**src/rtl/lsu_pkg.sv**
```systemverilog
// Shared types and constants for the load/store unit's APB data-bank front-end.
package lsu_pkg;

  typedef enum logic [1:0] {
    IDLE = 2'd0,
    RD   = 2'd1,
    WR   = 2'd2,
    RESP = 2'd3
  } lsu_state_e;

  // Access size is funct3[1:0]; funct3[2] selects zero-extension for loads.
  typedef enum logic [1:0] {
    SZ_BYTE = 2'b00,
    SZ_HALF = 2'b01,
    SZ_WORD = 2'b10,
    SZ_BAD  = 2'b11
  } lsu_size_e;

  localparam logic [2:0] LB  = 3'b000;
  localparam logic [2:0] LH  = 3'b001;
  localparam logic [2:0] LW  = 3'b010;
  localparam logic [2:0] LBU = 3'b100;
  localparam logic [2:0] LHU = 3'b101;
  localparam logic [2:0] SB  = 3'b000;
  localparam logic [2:0] SH  = 3'b001;
  localparam logic [2:0] SW  = 3'b010;

  localparam logic [2:0] BANK_WORD = 3'b010;

  function automatic lsu_size_e size_of(input logic [2:0] funct3);
    return lsu_size_e'(funct3[1:0]);
  endfunction

endpackage

```
**src/rtl/lsu_apb_master_if.sv**
```systemverilog
// Request/response handshake from the MEM stage plus the word-wide data-bank port.
interface lsu_apb_master_if #(
  parameter int DMEM_ADDR = 9
) ();

  logic                 req_valid_i;
  logic                 req_ready_o;
  logic                 req_we_i;
  logic [2:0]           req_funct3_i;
  logic [31:0]          req_addr_i;
  logic [31:0]          req_wdata_i;

  logic                 rsp_valid_o;
  logic                 rsp_ready_i;
  logic [31:0]          rsp_rdata_o;
  logic                 rsp_err_o;

  logic [DMEM_ADDR-1:0] paddr_o;
  logic                 penable_o;
  logic                 pwrite_o;
  logic [31:0]          pwdata_o;
  logic [2:0]           pfunct_code_o;
  logic [31:0]          prdata_i;

  modport master (
    input  req_valid_i, req_we_i, req_funct3_i, req_addr_i, req_wdata_i,
    input  rsp_ready_i, prdata_i,
    output req_ready_o, rsp_valid_o, rsp_rdata_o, rsp_err_o,
    output paddr_o, penable_o, pwrite_o, pwdata_o, pfunct_code_o
  );

  modport slave (
    output req_valid_i, req_we_i, req_funct3_i, req_addr_i, req_wdata_i,
    output rsp_ready_i, prdata_i,
    input  req_ready_o, rsp_valid_o, rsp_rdata_o, rsp_err_o,
    input  paddr_o, penable_o, pwrite_o, pwdata_o, pfunct_code_o
  );

endinterface

```
**src/rtl/lsu_apb_master_align.sv**
```systemverilog
// Byte-lane alignment: request legality check, load extract/extend, store merge.
module lsu_align
  import lsu_pkg::*;
#(
  parameter int DMEM_W = 11
) (
  input  logic        chk_we,
  input  logic [2:0]  chk_funct3,
  input  logic [31:0] chk_addr,
  output logic        chk_err,

  input  logic [2:0]  funct3,
  input  logic [1:0]  offset,
  input  logic [31:0] word,
  input  logic [31:0] wdata,
  output logic [31:0] load_data,
  output logic [31:0] merge_data
);

  logic [31:0] shifted;

  // NOTE: every output of a combinational block gets a default first, so no path leaves it unassigned (no latch).
  always_comb begin
    chk_err = 1'b0;
    case (chk_funct3)
      LB, LH, LW, LBU, LHU: chk_err = 1'b0;
      default:              chk_err = 1'b1;
    endcase
    if (chk_we && chk_funct3[2])                                chk_err = 1'b1;
    if (size_of(chk_funct3) == SZ_HALF && chk_addr[0])          chk_err = 1'b1;
    if (size_of(chk_funct3) == SZ_WORD && chk_addr[1:0] != 2'b00) chk_err = 1'b1;
    if (|chk_addr[31:DMEM_W])                                   chk_err = 1'b1;
  end

  always_comb begin
    shifted   = word;
    load_data = word;
    case (size_of(funct3))
      SZ_BYTE: begin
        shifted   = word >> {offset, 3'b000};
        load_data = funct3[2] ? {24'h0, shifted[7:0]} : {{24{shifted[7]}}, shifted[7:0]};
      end
      SZ_HALF: begin
        shifted   = word >> {offset[1], 4'b0000};
        load_data = funct3[2] ? {16'h0, shifted[15:0]} : {{16{shifted[15]}}, shifted[15:0]};
      end
      default: load_data = word;
    endcase
  end

  always_comb begin
    merge_data = word;
    case (size_of(funct3))
      SZ_BYTE: merge_data[{offset, 3'b000} +: 8]     = wdata[7:0];
      SZ_HALF: merge_data[{offset[1], 4'b0000} +: 16] = wdata[15:0];
      default: merge_data = wdata;
    endcase
  end

endmodule

```
**src/rtl/lsu_apb_master.sv**
```systemverilog
// LSU data-bank master: one outstanding load/store, sub-word stores done as read-modify-write.
module lsu_apb_master
  import lsu_pkg::*;
#(
  parameter int DMEM_W    = 11,
  parameter int DMEM_ADDR = 9
) (
  input  logic               clk_i,
  input  logic               rst_i,
  lsu_apb_master_if.master   bus
);

  lsu_state_e        state_q, state_d;
  logic              we_q;
  logic [2:0]        funct3_q;
  logic [DMEM_W-1:0] addr_q;
  logic [31:0]       wdata_q;
  logic [31:0]       word_q;
  logic [31:0]       rdata_q;
  logic              err_q;

  logic              accept;
  logic              chk_err;
  logic [31:0]       align_word;
  logic [31:0]       load_data;
  logic [31:0]       merge_data;

  assign accept     = (state_q == IDLE) && bus.req_valid_i;
  // Loads extract straight from the bank word so the result is ready at the RD edge.
  assign align_word = (state_q == RD) ? bus.prdata_i : word_q;

  lsu_align #(.DMEM_W(DMEM_W)) u_align (
    .chk_we     (bus.req_we_i),
    .chk_funct3 (bus.req_funct3_i),
    .chk_addr   (bus.req_addr_i),
    .chk_err    (chk_err),
    .funct3     (funct3_q),
    .offset     (addr_q[1:0]),
    .word       (align_word),
    .wdata      (wdata_q),
    .load_data  (load_data),
    .merge_data (merge_data)
  );

  always_comb begin
    state_d = state_q;
    case (state_q)
      IDLE: begin
        if (accept) begin
          if (chk_err)                                                state_d = RESP;
          else if (!bus.req_we_i || size_of(bus.req_funct3_i) != SZ_WORD) state_d = RD;
          else                                                        state_d = WR;
        end
      end
      RD:      state_d = we_q ? WR : RESP;
      WR:      state_d = RESP;
      RESP:    if (bus.rsp_ready_i) state_d = IDLE;
      default: state_d = IDLE;
    endcase
  end

  // NOTE: sequential state uses non-blocking assignments so every register samples pre-edge values.
  always_ff @(posedge clk_i) begin
    if (rst_i) begin
      state_q <= IDLE;
      err_q   <= 1'b0;
      rdata_q <= '0;
    end else begin
      state_q <= state_d;
      if (accept) begin
        err_q   <= chk_err;
        rdata_q <= '0;
      end else if (state_q == RD && !we_q) begin
        rdata_q <= load_data;
      end
    end
  end

  // NOTE: pure datapath registers carry no reset; they are always written before being consumed.
  always_ff @(posedge clk_i) begin
    if (accept) begin
      we_q     <= bus.req_we_i;
      funct3_q <= bus.req_funct3_i;
      addr_q   <= bus.req_addr_i[DMEM_W-1:0];
      wdata_q  <= bus.req_wdata_i;
    end
    if (state_q == RD) word_q <= bus.prdata_i;
  end

  assign bus.req_ready_o   = (state_q == IDLE);
  assign bus.rsp_valid_o   = (state_q == RESP);
  assign bus.rsp_err_o     = (state_q == RESP) && err_q;
  assign bus.rsp_rdata_o   = (state_q == RESP) ? rdata_q : 32'h0;

  // Bank strobes are gated by reset so an interrupted RMW never lands.
  assign bus.penable_o     = ((state_q == RD) || (state_q == WR)) && !rst_i;
  assign bus.pwrite_o      = (state_q == WR) && !rst_i;
  assign bus.paddr_o       = addr_q[DMEM_W-1:2];
  assign bus.pwdata_o      = merge_data;
  assign bus.pfunct_code_o = BANK_WORD;

endmodule

```
**src/flat_wrapper.sv**
```systemverilog
// flat-port wrapper written by rule: the top's interface ports become plain ports
module lsu_apb_master_flat import lsu_pkg::*;
#(
  parameter int DMEM_W    = 11,
  parameter int DMEM_ADDR = 9
)
  (clk_i, rst_i, bus_req_valid_i, bus_req_we_i, bus_req_funct3_i, bus_req_addr_i, bus_req_wdata_i, bus_rsp_ready_i, bus_prdata_i, bus_req_ready_o, bus_rsp_valid_o, bus_rsp_rdata_o, bus_rsp_err_o, bus_paddr_o, bus_penable_o, bus_pwrite_o, bus_pwdata_o, bus_pfunct_code_o);
  lsu_apb_master_if #(.DMEM_ADDR(DMEM_ADDR)) bus_i ();
  input  logic clk_i;
  input  logic rst_i;
  input wire logic [$bits(bus_i.req_valid_i)-1:0] bus_req_valid_i;
  input wire logic [$bits(bus_i.req_we_i)-1:0] bus_req_we_i;
  input wire logic [$bits(bus_i.req_funct3_i)-1:0] bus_req_funct3_i;
  input wire logic [$bits(bus_i.req_addr_i)-1:0] bus_req_addr_i;
  input wire logic [$bits(bus_i.req_wdata_i)-1:0] bus_req_wdata_i;
  input wire logic [$bits(bus_i.rsp_ready_i)-1:0] bus_rsp_ready_i;
  input wire logic [$bits(bus_i.prdata_i)-1:0] bus_prdata_i;
  output wire logic [$bits(bus_i.req_ready_o)-1:0] bus_req_ready_o;
  output wire logic [$bits(bus_i.rsp_valid_o)-1:0] bus_rsp_valid_o;
  output wire logic [$bits(bus_i.rsp_rdata_o)-1:0] bus_rsp_rdata_o;
  output wire logic [$bits(bus_i.rsp_err_o)-1:0] bus_rsp_err_o;
  output wire logic [$bits(bus_i.paddr_o)-1:0] bus_paddr_o;
  output wire logic [$bits(bus_i.penable_o)-1:0] bus_penable_o;
  output wire logic [$bits(bus_i.pwrite_o)-1:0] bus_pwrite_o;
  output wire logic [$bits(bus_i.pwdata_o)-1:0] bus_pwdata_o;
  output wire logic [$bits(bus_i.pfunct_code_o)-1:0] bus_pfunct_code_o;
  assign bus_i.req_valid_i = bus_req_valid_i;
  assign bus_i.req_we_i = bus_req_we_i;
  assign bus_i.req_funct3_i = bus_req_funct3_i;
  assign bus_i.req_addr_i = bus_req_addr_i;
  assign bus_i.req_wdata_i = bus_req_wdata_i;
  assign bus_i.rsp_ready_i = bus_rsp_ready_i;
  assign bus_i.prdata_i = bus_prdata_i;
  assign bus_req_ready_o = bus_i.req_ready_o;
  assign bus_rsp_valid_o = bus_i.rsp_valid_o;
  assign bus_rsp_rdata_o = bus_i.rsp_rdata_o;
  assign bus_rsp_err_o = bus_i.rsp_err_o;
  assign bus_paddr_o = bus_i.paddr_o;
  assign bus_penable_o = bus_i.penable_o;
  assign bus_pwrite_o = bus_i.pwrite_o;
  assign bus_pwdata_o = bus_i.pwdata_o;
  assign bus_pfunct_code_o = bus_i.pfunct_code_o;
  lsu_apb_master #(.DMEM_W(DMEM_W), .DMEM_ADDR(DMEM_ADDR)) u_core (.clk_i(clk_i), .rst_i(rst_i), .bus(bus_i));
endmodule
```
**config.mk**
```make
export PLATFORM = ihp-sg13g2
export DESIGN_NAME = lsu_apb_master_flat
export DESIGN_NICKNAME = d
export VERILOG_FILES = /design/src/rtl/lsu_pkg.sv /design/src/rtl/lsu_apb_master_if.sv /design/src/rtl/lsu_apb_master_align.sv /design/src/rtl/lsu_apb_master.sv /design/src/flat_wrapper.sv
export SDC_FILE = /design/constraint.sdc
export NUM_CORES = 1
export LEC_CHECK = 0
export BUFFER_PORTS_ARGS = -buffer_cell sg13g2_buf_2
export CAP_MARGIN = 20
export CORE_MARGIN = 20
export CORE_UTILIZATION = 35
export CTS_BUF_LIST = sg13g2_buf_2 sg13g2_buf_4 sg13g2_buf_8
export DETAILED_ROUTE_END_ITERATION = 8
export GPL_TIMING_DRIVEN = 0
export PLACE_DENSITY_LB_ADDON = 0.08
export SETUP_SLACK_MARGIN = 0.1
export SLEW_MARGIN = 20
export SYNTH_ARGS = -nofsm -noshare
export SYNTH_HDL_FRONTEND = slang
export SYNTH_HIERARCHICAL = 1
export SYNTH_SLANG_ARGS = --single-unit
```
**constraint.sdc**
```tcl
create_clock -name clk_i -period 1.4 [get_ports clk_i]
set_input_delay 0.07 -clock clk_i [delete_from_list [all_inputs] [get_ports clk_i]]
set_output_delay 0.07 -clock clk_i [all_outputs]
set_load 0.005 [all_outputs]
```
**ihp-sg13g2_excerpts/config.mk**
```make
# Some lines of ihp-sg13g2/config.mk
# A value set with ?= is a default, which the design's own settings replace.
export DONT_USE_CELLS += \
sg13g2_lgcp_1 \
sg13g2_sighold \
sg13g2_slgcp_1 \
sg13g2_dfrbp_2
export MIN_ROUTING_LAYER    ?= Metal2
export MAX_ROUTING_LAYER    ?= Metal5
```
**ihp-sg13g2_excerpts/tech.lef**
```lef
# Some lines of ihp-sg13g2/lef/sg13g2_tech.lef
LAYER Metal1
  TYPE ROUTING ;
  DIRECTION HORIZONTAL ;
  PITCH 0.42 ;
  WIDTH 0.16 ;
END Metal1
LAYER Metal2
  TYPE ROUTING ;
  DIRECTION VERTICAL ;
  PITCH 0.48 ;
  WIDTH 0.20 ;
END Metal2
LAYER Metal3
  TYPE ROUTING ;
  DIRECTION HORIZONTAL ;
  PITCH 0.42 ;
  WIDTH 0.20 ;
END Metal3
LAYER Metal4
  TYPE ROUTING ;
  DIRECTION VERTICAL ;
  PITCH 0.48 ;
  WIDTH 0.20 ;
END Metal4
LAYER Metal5
  TYPE ROUTING ;
  DIRECTION HORIZONTAL ;
  PITCH 0.42 ;
  WIDTH 0.20 ;
END Metal5
# Some lines of ihp-sg13g2/lef/sg13g2_stdcell.lef
SITE CoreSite
  CLASS CORE ;
  SIZE 0.48 BY 3.78 ;
END CoreSite
```
**ihp-sg13g2_excerpts/setRC.tcl**
```tcl
# Some lines of ihp-sg13g2/setRC.tcl
# kohm/um and pF/um, for estimates until the routed wires are extracted.
set_layer_rc -layer Metal2 -resistance 2.53519E-03 -capacitance 1.69121E-04
set_layer_rc -layer Metal3 -resistance 1.54329E-03 -capacitance 1.82832E-04
set_layer_rc -layer Metal4 -resistance 6.31424E-04 -capacitance 1.66454E-04
set_layer_rc -layer Metal5 -resistance 6.84051E-04 -capacitance 8.57431E-05
set_wire_rc -signal -resistance 2.07259E-03 -capacitance 1.73072E-04
set_wire_rc -clock -resistance 2.48603E-03 -capacitance 1.44812E-04
```
**ihp-sg13g2_excerpts/cells.lib**
```liberty
/* Excerpt of the cell library that the flow read, with its values unchanged. It holds, for a
   selection of cell families, the type with the most total area after synthesis of the first run.
   It also covers part of the worst setup path after layout of the first run. Delay tables are given
   for some arcs of that path, cut to the rows and columns near its slews and loads. Where several
   tables fit an arc's edges, the slowest sets its delay; tables that set no delay on this path are
   left out. Further tables are examples, with their first few index points only. Everything else is
   left out. */
/* ihp-sg13g2/lib/sg13g2_stdcell_typ_1p20V_25C.lib */
library (sg13g2_stdcell_typ_1p20V_25C) {
  delay_model : table_lookup;
  capacitive_load_unit (1,pf);
  leakage_power_unit : "1pW";
  time_unit : "1ns";
  voltage_unit : "1V";
  input_threshold_pct_fall : 50;
  input_threshold_pct_rise : 50;
  nom_temperature : 25;
  nom_voltage : 1.2;
  output_threshold_pct_fall : 50;
  output_threshold_pct_rise : 50;
  slew_lower_threshold_pct_fall : 20;
  slew_lower_threshold_pct_rise : 20;
  slew_upper_threshold_pct_fall : 80;
  slew_upper_threshold_pct_rise : 80;
  operating_conditions (sg13g2_stdcell_typ_1p20V_25C) {
    process : 1;
    temperature : 25;
    voltage : 1.2;
  }
  power_lut_template (POWER_7x7ds1) {
    variable_1 : input_transition_time;
    variable_2 : total_output_net_capacitance;
  }
  lu_table_template (TIMING_DELAY_7x7ds1) {
    variable_1 : input_net_transition;
    variable_2 : total_output_net_capacitance;
  }
  power_lut_template (passive_POWER_7x1ds1) {
    variable_1 : input_transition_time;
  }
  cell (sg13g2_a21oi_1) {
    area : 9.072;
    pin (Y) {
      direction : "output";
      function : "!((A1*A2)+B1)";
      timing () {
        related_pin : "A1";
        timing_sense : negative_unate;
        timing_type : combinational;
        cell_fall (TIMING_DELAY_7x7ds1) {
          index_1 ("0.0186, 0.0966");
          index_2 ("0.001, 0.0234");
          values ( \
            "0.0394872, 0.134277", \
            "0.0686326, 0.176287" \
          );
        }
      }
    }
    pin (A1) {
      direction : "input";
      capacitance : 0.00301392;
      rise_capacitance : 0.00298592;
      fall_capacitance : 0.00304192;
    }
    pin (A2) {
      direction : "input";
      capacitance : 0.00304949;
      rise_capacitance : 0.00309582;
      fall_capacitance : 0.00300316;
    }
    pin (B1) {
      direction : "input";
      capacitance : 0.00287829;
      rise_capacitance : 0.0029488;
      fall_capacitance : 0.00280779;
    }
  }
  cell (sg13g2_a22oi_1) {
    area : 10.8486;
    cell_leakage_power : 138.865;
    pin (Y) {
      direction : "output";
      function : "!((A1*A2)+(B1*B2))";
    }
    pin (A1) {
      direction : "input";
      capacitance : 0.00310361;
      rise_capacitance : 0.00308057;
      fall_capacitance : 0.00312665;
    }
    pin (A2) {
      direction : "input";
      capacitance : 0.00309569;
      rise_capacitance : 0.00314706;
      fall_capacitance : 0.00304433;
    }
    pin (B1) {
      direction : "input";
      capacitance : 0.00303787;
      rise_capacitance : 0.00317505;
      fall_capacitance : 0.0029007;
    }
    pin (B2) {
      direction : "input";
      capacitance : 0.00301539;
      rise_capacitance : 0.00307879;
      fall_capacitance : 0.002952;
    }
  }
  cell (sg13g2_buf_8) {
    area : 23.5872;
    pin (X) {
      direction : "output";
      function : "A";
      timing () {
        related_pin : "A";
        timing_sense : positive_unate;
        timing_type : combinational;
        cell_fall (TIMING_DELAY_7x7ds1) {
          index_1 ("0.0186, 0.0966, 0.174");
          index_2 ("0.001, 0.1872, 0.312");
          values ( \
            "0.0630408, 0.128584, 0.164302", \
            "0.100198, 0.166951, 0.202729", \
            "0.124937, 0.193854, 0.229647" \
          );
        }
      }
    }
    pin (A) {
      direction : "input";
      capacitance : 0.00856578;
      rise_capacitance : 0.00870885;
      fall_capacitance : 0.00842272;
    }
  }
  cell (sg13g2_dfrbpq_1) {
    area : 48.9888;
    cell_leakage_power : 510.516;
    pin (Q) {
      direction : "output";
      function : "IQ";
    }
    pin (CLK) {
      direction : "input";
      capacitance : 0.00276968;
      rise_capacitance : 0.00296935;
      fall_capacitance : 0.00253673;
      internal_power () {
        rise_power (passive_POWER_7x1ds1) {
          index_1 ("0.0186, 0.0966, 0.174");
          values ( \
            "0.0110468, 0.0106605, 0.0106869" \
          );
        }
      }
    }
    pin (D) {
      direction : "input";
      capacitance : 0.00141962;
      rise_capacitance : 0.00140953;
      fall_capacitance : 0.00142972;
    }
    pin (RESET_B) {
      direction : "input";
      capacitance : 0.00508666;
      rise_capacitance : 0.00509659;
      fall_capacitance : 0.00507838;
    }
    ff (IQ,IQN) {
      clear : "RESET_B'";
      clocked_on : "CLK";
      next_state : "D";
    }
  }
  cell (sg13g2_dfrbpq_2) {
    area : 50.8032;
    pin (Q) {
      direction : "output";
      function : "IQ";
      timing () {
        related_pin : "CLK";
        timing_sense : non_unate;
        timing_type : rising_edge;
        cell_fall (TIMING_DELAY_7x7ds1) {
          index_1 ("0.0186, 0.0966");
          index_2 ("0.001, 0.0468, 0.078");
          values ( \
            "0.166796, 0.229169, 0.264228", \
            "0.204373, 0.266674, 0.301771" \
          );
        }
      }
    }
    pin (CLK) {
      direction : "input";
      capacitance : 0.00277906;
      rise_capacitance : 0.00297907;
      fall_capacitance : 0.00254571;
    }
    pin (D) {
      direction : "input";
      capacitance : 0.00142328;
      rise_capacitance : 0.00141333;
      fall_capacitance : 0.00143324;
    }
    pin (RESET_B) {
      direction : "input";
      capacitance : 0.00513072;
      rise_capacitance : 0.00514108;
      fall_capacitance : 0.00512209;
    }
    ff (IQ,IQN) {
      clear : "RESET_B'";
      clocked_on : "CLK";
      next_state : "D";
    }
  }
  cell (sg13g2_mux2_1) {
    area : 18.144;
    cell_leakage_power : 246.339;
    pin (X) {
      direction : "output";
      function : "(!S*A0)+(S*A1)";
      internal_power () {
        related_pin : "S";
        rise_power (POWER_7x7ds1) {
          index_1 ("0.0186, 0.0966");
          index_2 ("0.001, 0.0234");
          values ( \
            "0.00907677, 0.00945737", \
            "0.00898543, 0.00934673" \
          );
        }
      }
    }
    pin (A0) {
      direction : "input";
      capacitance : 0.00278055;
      rise_capacitance : 0.00282301;
      fall_capacitance : 0.00273808;
    }
    pin (A1) {
      direction : "input";
      capacitance : 0.00288461;
      rise_capacitance : 0.0029269;
      fall_capacitance : 0.00284232;
    }
    pin (S) {
      direction : "input";
      capacitance : 0.00505031;
      rise_capacitance : 0.00509659;
      fall_capacitance : 0.00500403;
    }
  }
  cell (sg13g2_mux2_2) {
    area : 19.9584;
    pin (X) {
      direction : "output";
      function : "(!S*A0)+(S*A1)";
      timing () {
        related_pin : "S";
        timing_sense : positive_unate;
        timing_type : combinational;
        when : "(!A0 * A1)";
        cell_fall (TIMING_DELAY_7x7ds1) {
          index_1 ("0.0186, 0.0966");
          index_2 ("0.001, 0.0468");
          values ( \
            "0.129359, 0.208098", \
            "0.16078, 0.239513" \
          );
        }
      }
    }
    pin (A0) {
      direction : "input";
      capacitance : 0.00277208;
      rise_capacitance : 0.00281155;
      fall_capacitance : 0.0027326;
    }
    pin (A1) {
      direction : "input";
      capacitance : 0.00287527;
      rise_capacitance : 0.00291488;
      fall_capacitance : 0.00283566;
    }
    pin (S) {
      direction : "input";
      capacitance : 0.00504218;
      rise_capacitance : 0.0050886;
      fall_capacitance : 0.00499575;
    }
  }
  cell (sg13g2_nand3_1) {
    area : 9.072;
    cell_leakage_power : 87.1848;
    pin (Y) {
      direction : "output";
      function : "!(A*B*C)";
      timing () {
        related_pin : "A";
        timing_sense : negative_unate;
        timing_type : combinational;
        cell_rise (TIMING_DELAY_7x7ds1) {
          index_1 ("0.0186, 0.0966, 0.174");
          index_2 ("0.001, 0.0234");
          values ( \
            "0.0256186, 0.0893872", \
            "0.0492942, 0.132368", \
            "0.0610425, 0.166523" \
          );
        }
      }
    }
    pin (A) {
      direction : "input";
      capacitance : 0.00287977;
      rise_capacitance : 0.00291574;
      fall_capacitance : 0.0028438;
    }
    pin (B) {
      direction : "input";
      capacitance : 0.00300949;
      rise_capacitance : 0.00311491;
      fall_capacitance : 0.00290407;
    }
    pin (C) {
      direction : "input";
      capacitance : 0.00297917;
      rise_capacitance : 0.00310025;
      fall_capacitance : 0.00285809;
    }
  }
  cell (sg13g2_o21ai_1) {
    area : 9.072;
    cell_leakage_power : 126.64;
    pin (Y) {
      direction : "output";
      function : "!((A1+A2)*B1)";
    }
    pin (A1) {
      direction : "input";
      capacitance : 0.00337155;
      rise_capacitance : 0.00346418;
      fall_capacitance : 0.00327892;
    }
    pin (A2) {
      direction : "input";
      capacitance : 0.0033406;
      rise_capacitance : 0.00352754;
      fall_capacitance : 0.00315366;
    }
    pin (B1) {
      direction : "input";
      capacitance : 0.00320963;
      rise_capacitance : 0.00329962;
      fall_capacitance : 0.00311964;
    }
  }
}
```
Cells and area after synthesis of the first run, for the excerpt's cell types --
Cells by type:
- dfrbpq_1 | number 114, total area 5584.7 um2
- mux2_1 | number 113, total area 2050.3 um2
- a22oi_1 | number 45, total area 488.2 um2
- a21oi_1 | number 52, total area 471.7 um2
- nand3_1 | number 50, total area 453.6 um2
- o21ai_1 | number 46, total area 417.3 um2
- buf_8 | number 4, total area 94.3 um2
- other types (26) | number 204, total area 1859.8 um2
- total | number 628, total area 11419.9 um2

Cell delays on the worst setup path of the routed design of the first run --
Extracted parasitics: loads include the wires, and delays are computed at the effective capacitance, not at the whole load.
Launch: path type register to register, clock arrival at the launching flip-flop 0.2987 ns
Arcs:
- dfrbpq_2 | arc CLK -> Q, edges rise -> fall, wire delay to the input 0.0000 ns, input transition 0.0225 ns, load capacitance 0.0080 pF, arc delay 0.1782 ns, output arrival 0.4769 ns
- nand2b_2 | arc A_N -> Y, edges fall -> fall, wire delay to the input 0.0000 ns, input transition 0.0265 ns, load capacitance 0.0178 pF, arc delay 0.1261 ns, output arrival 0.6030 ns
- buf_8 | arc A -> X, edges fall -> fall, wire delay to the input 0.0003 ns, input transition 0.0654 ns, load capacitance 0.0245 pF, arc delay 0.0936 ns, output arrival 0.6970 ns
- buf_16 | arc A -> X, edges fall -> fall, wire delay to the input 0.0004 ns, input transition 0.0258 ns, load capacitance 0.0495 pF, arc delay 0.0749 ns, output arrival 0.7723 ns
- buf_8 | arc A -> X, edges fall -> fall, wire delay to the input 0.0001 ns, input transition 0.0250 ns, load capacitance 0.0416 pF, arc delay 0.0801 ns, output arrival 0.8525 ns
- buf_16 | arc A -> X, edges fall -> fall, wire delay to the input 0.0006 ns, input transition 0.0301 ns, load capacitance 0.0520 pF, arc delay 0.0776 ns, output arrival 0.9308 ns
- mux2_2 | arc S -> X, edges fall -> fall, wire delay to the input 0.0002 ns, input transition 0.0255 ns, load capacitance 0.0180 pF, arc delay 0.1613 ns, output arrival 1.0922 ns
- mux2_1 | arc A1 -> X, edges fall -> fall, wire delay to the input 0.0002 ns, input transition 0.0573 ns, load capacitance 0.0079 pF, arc delay 0.1359 ns, output arrival 1.2283 ns
- a221oi_1 | arc A1 -> Y, edges fall -> rise, wire delay to the input 0.0000 ns, input transition 0.0480 ns, load capacitance 0.0044 pF, arc delay 0.1478 ns, output arrival 1.3761 ns
- buf_2 | arc A -> X, edges rise -> rise, wire delay to the input 0.0000 ns, input transition 0.1224 ns, load capacitance 0.0182 pF, arc delay 0.1284 ns, output arrival 1.5045 ns
- buf_8 | arc A -> X, edges rise -> rise, wire delay to the input 0.0004 ns, input transition 0.0502 ns, load capacitance 0.0308 pF, arc delay 0.0828 ns, output arrival 1.5877 ns
- buf_16 | arc A -> X, edges rise -> rise, wire delay to the input 0.0004 ns, input transition 0.0293 ns, load capacitance 0.0422 pF, arc delay 0.0691 ns, output arrival 1.6572 ns
- a21oi_1 | arc B1 -> Y, edges rise -> fall, wire delay to the input 0.0006 ns, input transition 0.0244 ns, load capacitance 0.0036 pF, arc delay 0.0301 ns, output arrival 1.6880 ns
- nand3_1 | arc A -> Y, edges fall -> rise, wire delay to the input 0.0000 ns, input transition 0.0673 ns, load capacitance 0.0066 pF, arc delay 0.0595 ns, output arrival 1.7475 ns
- a21oi_1 | arc A1 -> Y, edges rise -> fall, wire delay to the input 0.0001 ns, input transition 0.0612 ns, load capacitance 0.0034 pF, arc delay 0.0662 ns, output arrival 1.8138 ns
At the end point: arrival time 1.8138 ns, data required time 1.5746 ns, path slack -0.2392 ns

==> impl_metrics.py, run 1 <==
metrics = {
    "run_status": {
        "status": "finished with violations",
        "violations": "fanout limit, setup timing",
    },
    "logic_synthesis": {
        "yosys_most_used_dff": "dfrbpq_1",
        "syn_area_um2": 11400,
        "syn-instance-count": 628,
        "yosys.area.top_type_share_pct": 48.9,
        "synth_most_common_cell": "dfrbpq_1",
        "ys_top_cells_by_count": "dfrbpq_1, mux2_1, a21oi_1, nand3_1, o21ai_1",
        "synth.yosys.seq_area_share_pct": 48.9,
        "synth_cell_types": 33,
        "ys_warn_count": 5,
        "ys_ff_latch": 114,
        "ys_top_cells_by_area": "dfrbpq_1, mux2_1, a22oi_1, a21oi_1, nand3_1",
        "yosys.area.top_type": "dfrbpq_1",
        "avgSynthCellArea_um2": 18.2,
    },
    "global_route": {
        "grt_antenna_before_repair": 0,
        "grt_pass1_wl_um": 50600,
        "grt-ovfl-total": 0,
        "grt_util_all_layers_pct": 9.55,
        "first_global_vias": 6597,
        "grt_max_degree": 17,
    },
    "clock_network": {
        "cts_made_buffers": 49,
        "cts_tree": "done",
        "h-tree-depth": 5,
        "cts_max_path_buffers": 3,
        "root_buffer": "buf_8",
        "clock-sinks": 114,
        "clkLatencyLatePin_ps": 310,
        "clkSlewWorstSetupHoldPaths_ps": 20,
    },
    "place": {
        "hpwl_um": 25000,
        "gp_congestion": 0.596,
        "io_buffers": 181,
    },
    "timing": {
        "setup_tns_ps": -9070,
        "slew_headroom_pct": 91.6,
        "max_freq_ghz": 0.610,
        "layout_setup_ws_ps": -239,
        "min_period_over_period_pct": 117,
        "worst_pin_slew_ps": 210,
        "fin_skew_ps": 10.9,
        "min_period_ps": 1640,
        "drv_fanout": 1,
        "hold_viol": 0,
        "setup_viol": 63,
        "rsz0062_at_grt": "true",
        "drv_slew": 0,
    },
    "worst_setup_path": {
        "slowest_stage": "dfrbpq_2",
        "cp_data_arrival_time_ps": 1810,
        "critPathKind": "reg2reg",
        "critPathMaxStageDelay_ps": 180,
        "required_ps": 1570,
        "timing.rr.start": "u_core/state_q[1]$_SDFFE_PP0P_",
        "start_kind": "flop",
        "cp-startpoint": "u_core/state_q[1]$_SDFFE_PP0P_",
        "cp-end-kind": "flop",
        "crit_chain": "nand2b_2 > buf_8 > buf_16 > buf_8 > buf_16 > mux2_2 > mux2_1 > a221oi_1 > buf_2 > buf_8 > buf_16 > a21oi_1 > nand3_1 > a21oi_1",
        "path_max_fanout": 8,
    },
    "cells_and_area": {
        "final_util_pct": 56.9,
        "area_growth_pct": 59.6,
        "fillers": 1754,
        "nNetsFinal": 1264,
        "antennaDiodeCount": 0,
        "drive_gt1_share_pct": 33.8,
    },
    "drt": {
        "route.metal3.wl_um": 15700,
        "vias_per_cell": 5.33,
        "ant_nets": 0,
        "drcViolationCount": 0,
        "wirelength_um": 34900,
        "wl_metal2_um": 18300,
        "drt_iter0_markers": 360,
        "vias": 6242,
        "first_pass_iters": 4,
        "avgRoutedWirePerCell_um": 29.8,
        "top_layer": "Metal4",
        "wl_metal4_um": 846,
    },
    "die": {
        "initial_core_util_pct": 35.6,
        "dieArea_um2": 48700,
        "io_pins": 185,
        "fp.dieW_um": 221,
        "core-area_um2": 32100,
        "die_h_um": 221,
        "row_count": 47,
        "nWellTaps": 0,
    },
    "flow_run": {
        "cap_violations": 0,
    },
    "power_and_ir_drop": {
        "pwr_density_cell_nw_per_um2": 745,
        "vdd_drop_max_mv": 12.8,
        "p_total_mw": 13.6,
        "leakage_nw": 1020,
    },
    "worst_hold_path": {
        "hp-class": "in2reg",
        "min_from": "bus_prdata_i[31]",
    },
}
[cell usage in the layout (no fill, tap or decap), types with 3 or more instances in the layout]
| cell type | n |
|---|---|
| a21o_1 | 3 |
| a21oi_1 | 48 |
| a21oi_2 | 4 |
| a221oi_1 | 3 |
| a22oi_1 | 45 |
| and2_1 | 35 |
| buf_1 | 78 |
| buf_16 | 19 |
| buf_2 | 233 |
| buf_4 | 13 |
| buf_8 | 80 |
| dfrbpq_1 | 108 |
| dfrbpq_2 | 6 |
| dlygate4sd3_1 | 54 |
| inv_1 | 35 |
| mux2_1 | 86 |
| mux2_2 | 27 |
| nand2_1 | 27 |
| nand2_2 | 6 |
| nand2b_1 | 8 |
| nand3_1 | 50 |
| nor2_1 | 6 |
| nor2b_1 | 12 |
| nor3_1 | 3 |
| nor4_1 | 5 |
| o21ai_1 | 46 |
| or2_1 | 4 |
| tiehi | 115 |
[state kept, by name, summed over array words and instances (netlist names)]
signal           cells
u_core/err_q         1
u_core/funct3_q      3
u_core/word_q       32
u_core/we_q          1
u_core/state_q       2
u_core/wdata_q      32
u_core/rdata_q      32
u_core/addr_q       11
[stage by stage]
stage          cells  worst slack, ps  area (um2)  hold WS, ps
2_1_floorplan    743             32.7       12300          123
3_3_place_gp     924             -213       14000          228
3_5_place_dp     968             -919       14300          233
4_1_cts         1154             -261       17700         6.74
5_1_grt         1172             -350       18200        0.887
6_report        1172             -239       18200         30.3
[cells by family after synthesis]
logic type / share of synthesized area [%]
AOI/OAI and AO/OA: 12.8
buffers and inverters: 7.36
DFF: 48.9
muxes: 18.0
other: 0.127
and+or+nand+nor: 12.9
[final timing paths]
path,to,slack [ps],cells past startpoint
max,u_core/rdata_q[21]$_SDFFE_PP0P_,-240,14
min,u_core/word_q[31]$_DFF_P_,30,2
max reg2reg,u_core/rdata_q[21]$_SDFFE_PP0P_,-240,14
min reg2reg,u_core/rdata_q[27]$_SDFFE_PP0P_,300,2
[power breakdown]
part           switching [mW]  internal [mW]
Clock                    1.23           2.58
Sequential              0.244           5.24
Combinational            1.95           2.34
Total                    3.42           10.2
[routing by layer]
metal   up-vias  track usage, %
Metal4        0               0
Metal1     3291               -
Metal5        -               0
Metal2     2818            23.5
Metal3      133            15.6
[critical path, delay by kind of cell, from the launching register on]
| kind | cells | cell delay [ps] |
|---|---|---|
| mux | 2 | 300 |
| compound gates | 3 | 250 |
| buf+inv | 7 | 600 |
| simple gates | 2 | 190 |
| flops | 1 | 180 |
[area by class of cell]
type	instances	area [um2]	share of cell area, %
Inverter	23	129	0.707
Clock buffer	49	1160	6.34
Tie cell	117	849	4.66
Multi-Input combinational cell	427	5080	27.9
Timing Repair Buffer	366	4370	24.0
Clock inverter	14	76.2	0.418
Sequential cell	114	5600	30.7
Buffer	62	974	5.34
[what timing repair did]
item / CTS / global route
pin swaps: 21 / 21
hold buffers: 52 / 2
setup buffers: 71 / 16
setup endpoints to repair: 143 / 112
hold endpoints to repair: 52 / 2
resized for setup: 132 / 47
No activity file was read; power rests on OpenSTA's default activity.
==> inputs of run 2 (changes only) <==
--- a/config.mk
+++ b/config.mk
@@ -13,4 +13,5 @@
 export DETAILED_ROUTE_END_ITERATION = 8
 export GPL_TIMING_DRIVEN = 0
+export MAX_ROUTING_LAYER = Metal4
 export PLACE_DENSITY_LB_ADDON = 0.08
 export SETUP_SLACK_MARGIN = 0.1
==> constraint.sdc (replaced) <==
create_clock -name clk_i -period 2 [get_ports clk_i]
set_input_delay 0.1 -clock clk_i [delete_from_list [all_inputs] [get_ports clk_i]]
set_output_delay 0.1 -clock clk_i [all_outputs]
set_load 0.01 [all_outputs]
==> impl_metrics.py, run 2 (same netlist as run 1, synthesis figures left out) <==
metrics = {
    "timing": {
        "min_period_ps": 1790,
        "min_period_over_period_pct": 89.3,
        "max_freq_ghz": 0.560,
        "setup_viol": 0,
        "drv_fanout": 1,
        "worst_pin_slew_ps": 480,
        "layout_setup_ws_ps": 214,
        "slew_headroom_pct": 80.8,
        "rsz0062_at_grt": "true",
        "hold_slack_ps": 19.2,
        "hold_viol": 0,
        "setup_tns_ps": 0,
        "fin_skew_ps": 7.45,
        "drv_slew": 0,
    },
    "global_route": {
        "grt_max_degree": 17,
        "grt-ovfl-total": 0,
        "grt_util_all_layers_pct": 12.1,
        "grt_pass1_wl_um": 46500,
        "grt_antenna_before_repair": 0,
        "first_global_vias": 6306,
    },
    "cells_and_area": {
        "antennaDiodeCount": 0,
        "layout_common_cells": "buf_2, tiehi, dfrbpq_1, mux2_1, buf_1",
        "final_cells": 1083,
        "top_regs": "u_core/rdata_q (32), u_core/wdata_q (32), u_core/word_q (32)",
        "area_growth_pct": 43.4,
        "final_util_pct": 51.1,
        "drive_gt1_share_pct": 25.9,
        "final_area_um2": 16400,
        "layout_commonest_cell": "buf_2",
        "nNetsFinal": 1175,
    },
    "die": {
        "die_h_um": 221,
        "io_pins": 185,
        "nWellTaps": 0,
        "dieArea_um2": 48700,
        "fp.dieW_um": 221,
        "core-area_um2": 32100,
        "row_count": 47,
        "initial_core_util_pct": 35.6,
    },
    "drt": {
        "ant_nets": 0,
        "vias": 5836,
        "first_pass_iters": 5,
        "drcViolationCount": 0,
        "avgRoutedWirePerCell_um": 29.4,
        "vias_per_cell": 5.39,
        "wirelength_um": 31800,
        "drt_iter0_markers": 295,
    },
    "run_status": {
        "status": "finished with violations",
        "violations": "fanout limit",
    },
    "worst_setup_path": {
        "required_ps": 2180,
        "reg2regPathDepth": 14,
        "critPathKind": "reg2reg",
        "start_kind": "flop",
        "cp-end-kind": "flop",
        "cp_data_arrival_time_ps": 1960,
        "path_max_fanout": 8,
    },
    "place": {
        "place_area_um2": 14200,
        "hpwl_um": 25100,
        "placedCellCount": 968,
        "io_buffers": 181,
        "dp_slack_ps": -358,
        "gp_congestion": 0.754,
    },
    "clock_network": {
        "cts_max_path_buffers": 3,
        "clock-sinks": 114,
        "cts_tree": "done",
        "h-tree-depth": 5,
        "root_buffer": "buf_8",
        "clkSlewWorstSetupHoldPaths_ps": 20,
        "clkLatencyLatePin_ps": 310,
        "cts_made_buffers": 49,
    },
    "worst_hold_path": {
        "holdPathStages": 2,
        "hp-class": "in2reg",
    },
    "flow_run": {
        "cap_violations": 0,
    },
    "power_and_ir_drop": {
        "vdd_drop_max_mv": 12.5,
        "leakage_nw": 1090,
        "p_total_mw": 8.87,
        "pwr_density_cell_nw_per_um2": 542,
    },
}
run 2: cell types whose count changed in the layout (fill, tap and decap cells not counted), sizes merged:
cell	previous run	this run
buf	423	339
dlygate4sd3	54	49
run 2: area by class of cell:
type,instances,area [um2]
multi-input cells,427,4990
inverters,23,127
clock buffers,49,1160
plain buffers,62,724
tie cells,117,849
repair buffers,277,2870
flip-flops and latches,114,5590
clock inverters,14,76.2
fillers,1880,15700
run 2: power breakdown:
| part | internal (mW) | total [mW] | switching (mW) |
|---|---|---|---|
| combinational | 1.15 | 2.38 | 1.23 |
| clock | 1.81 | 2.65 | 0.844 |
| sequential | 3.66 | 3.84 | 0.176 |
run 2: worst paths after layout:
path	start	endpoint	slack (ps)
max	u_core/state_q[1]$_SDFFE_PP0P_	u_core/rdata_q[27]$_SDFFE_PP0P_	210
min	bus_req_funct3_i[0]	u_core/funct3_q[0]$_DFFE_PP_	20
max reg2reg	u_core/state_q[1]$_SDFFE_PP0P_	u_core/rdata_q[27]$_SDFFE_PP0P_	210
min reg2reg	u_core/err_q$_SDFFE_PP0P_	u_core/err_q$_SDFFE_PP0P_	310
run 2: worst max-delay path, cell delays in order, from the launching register on:
cell	delay, ps
dfrbpq_2	200
nand2b_1	100
buf_4	120
buf_8	90
buf_2	100
buf_8	100
mux2_2	210
mux2_1	140
a221oi_1	130
buf_2	120
buf_8	80
buf_4	100
a21oi_1	40
nand3_1	60
a21oi_1	70
run 2: routing by layer:
metal | part of all wire, % | wire length, um | vias up | global-route usage [%]
Metal2 | 51 | 16200 | 2635 | 20.6
Metal1 | - | - | 3107 | -
Metal3 | 47 | 15000 | 94 | 14.8
Metal4 | 2.1 | 665 | 0 | 0
Metal5 | 0 | 0 | - | -
run 2: repair_timing:
action                     in CTS  in global routing
hold buffers                   46                  3
pin swaps                       1                  0
hold endpoints to repair       47                  3
setup buffers                   3                  0
setup endpoints to repair      59                 32
gates resized for setup        17                  8
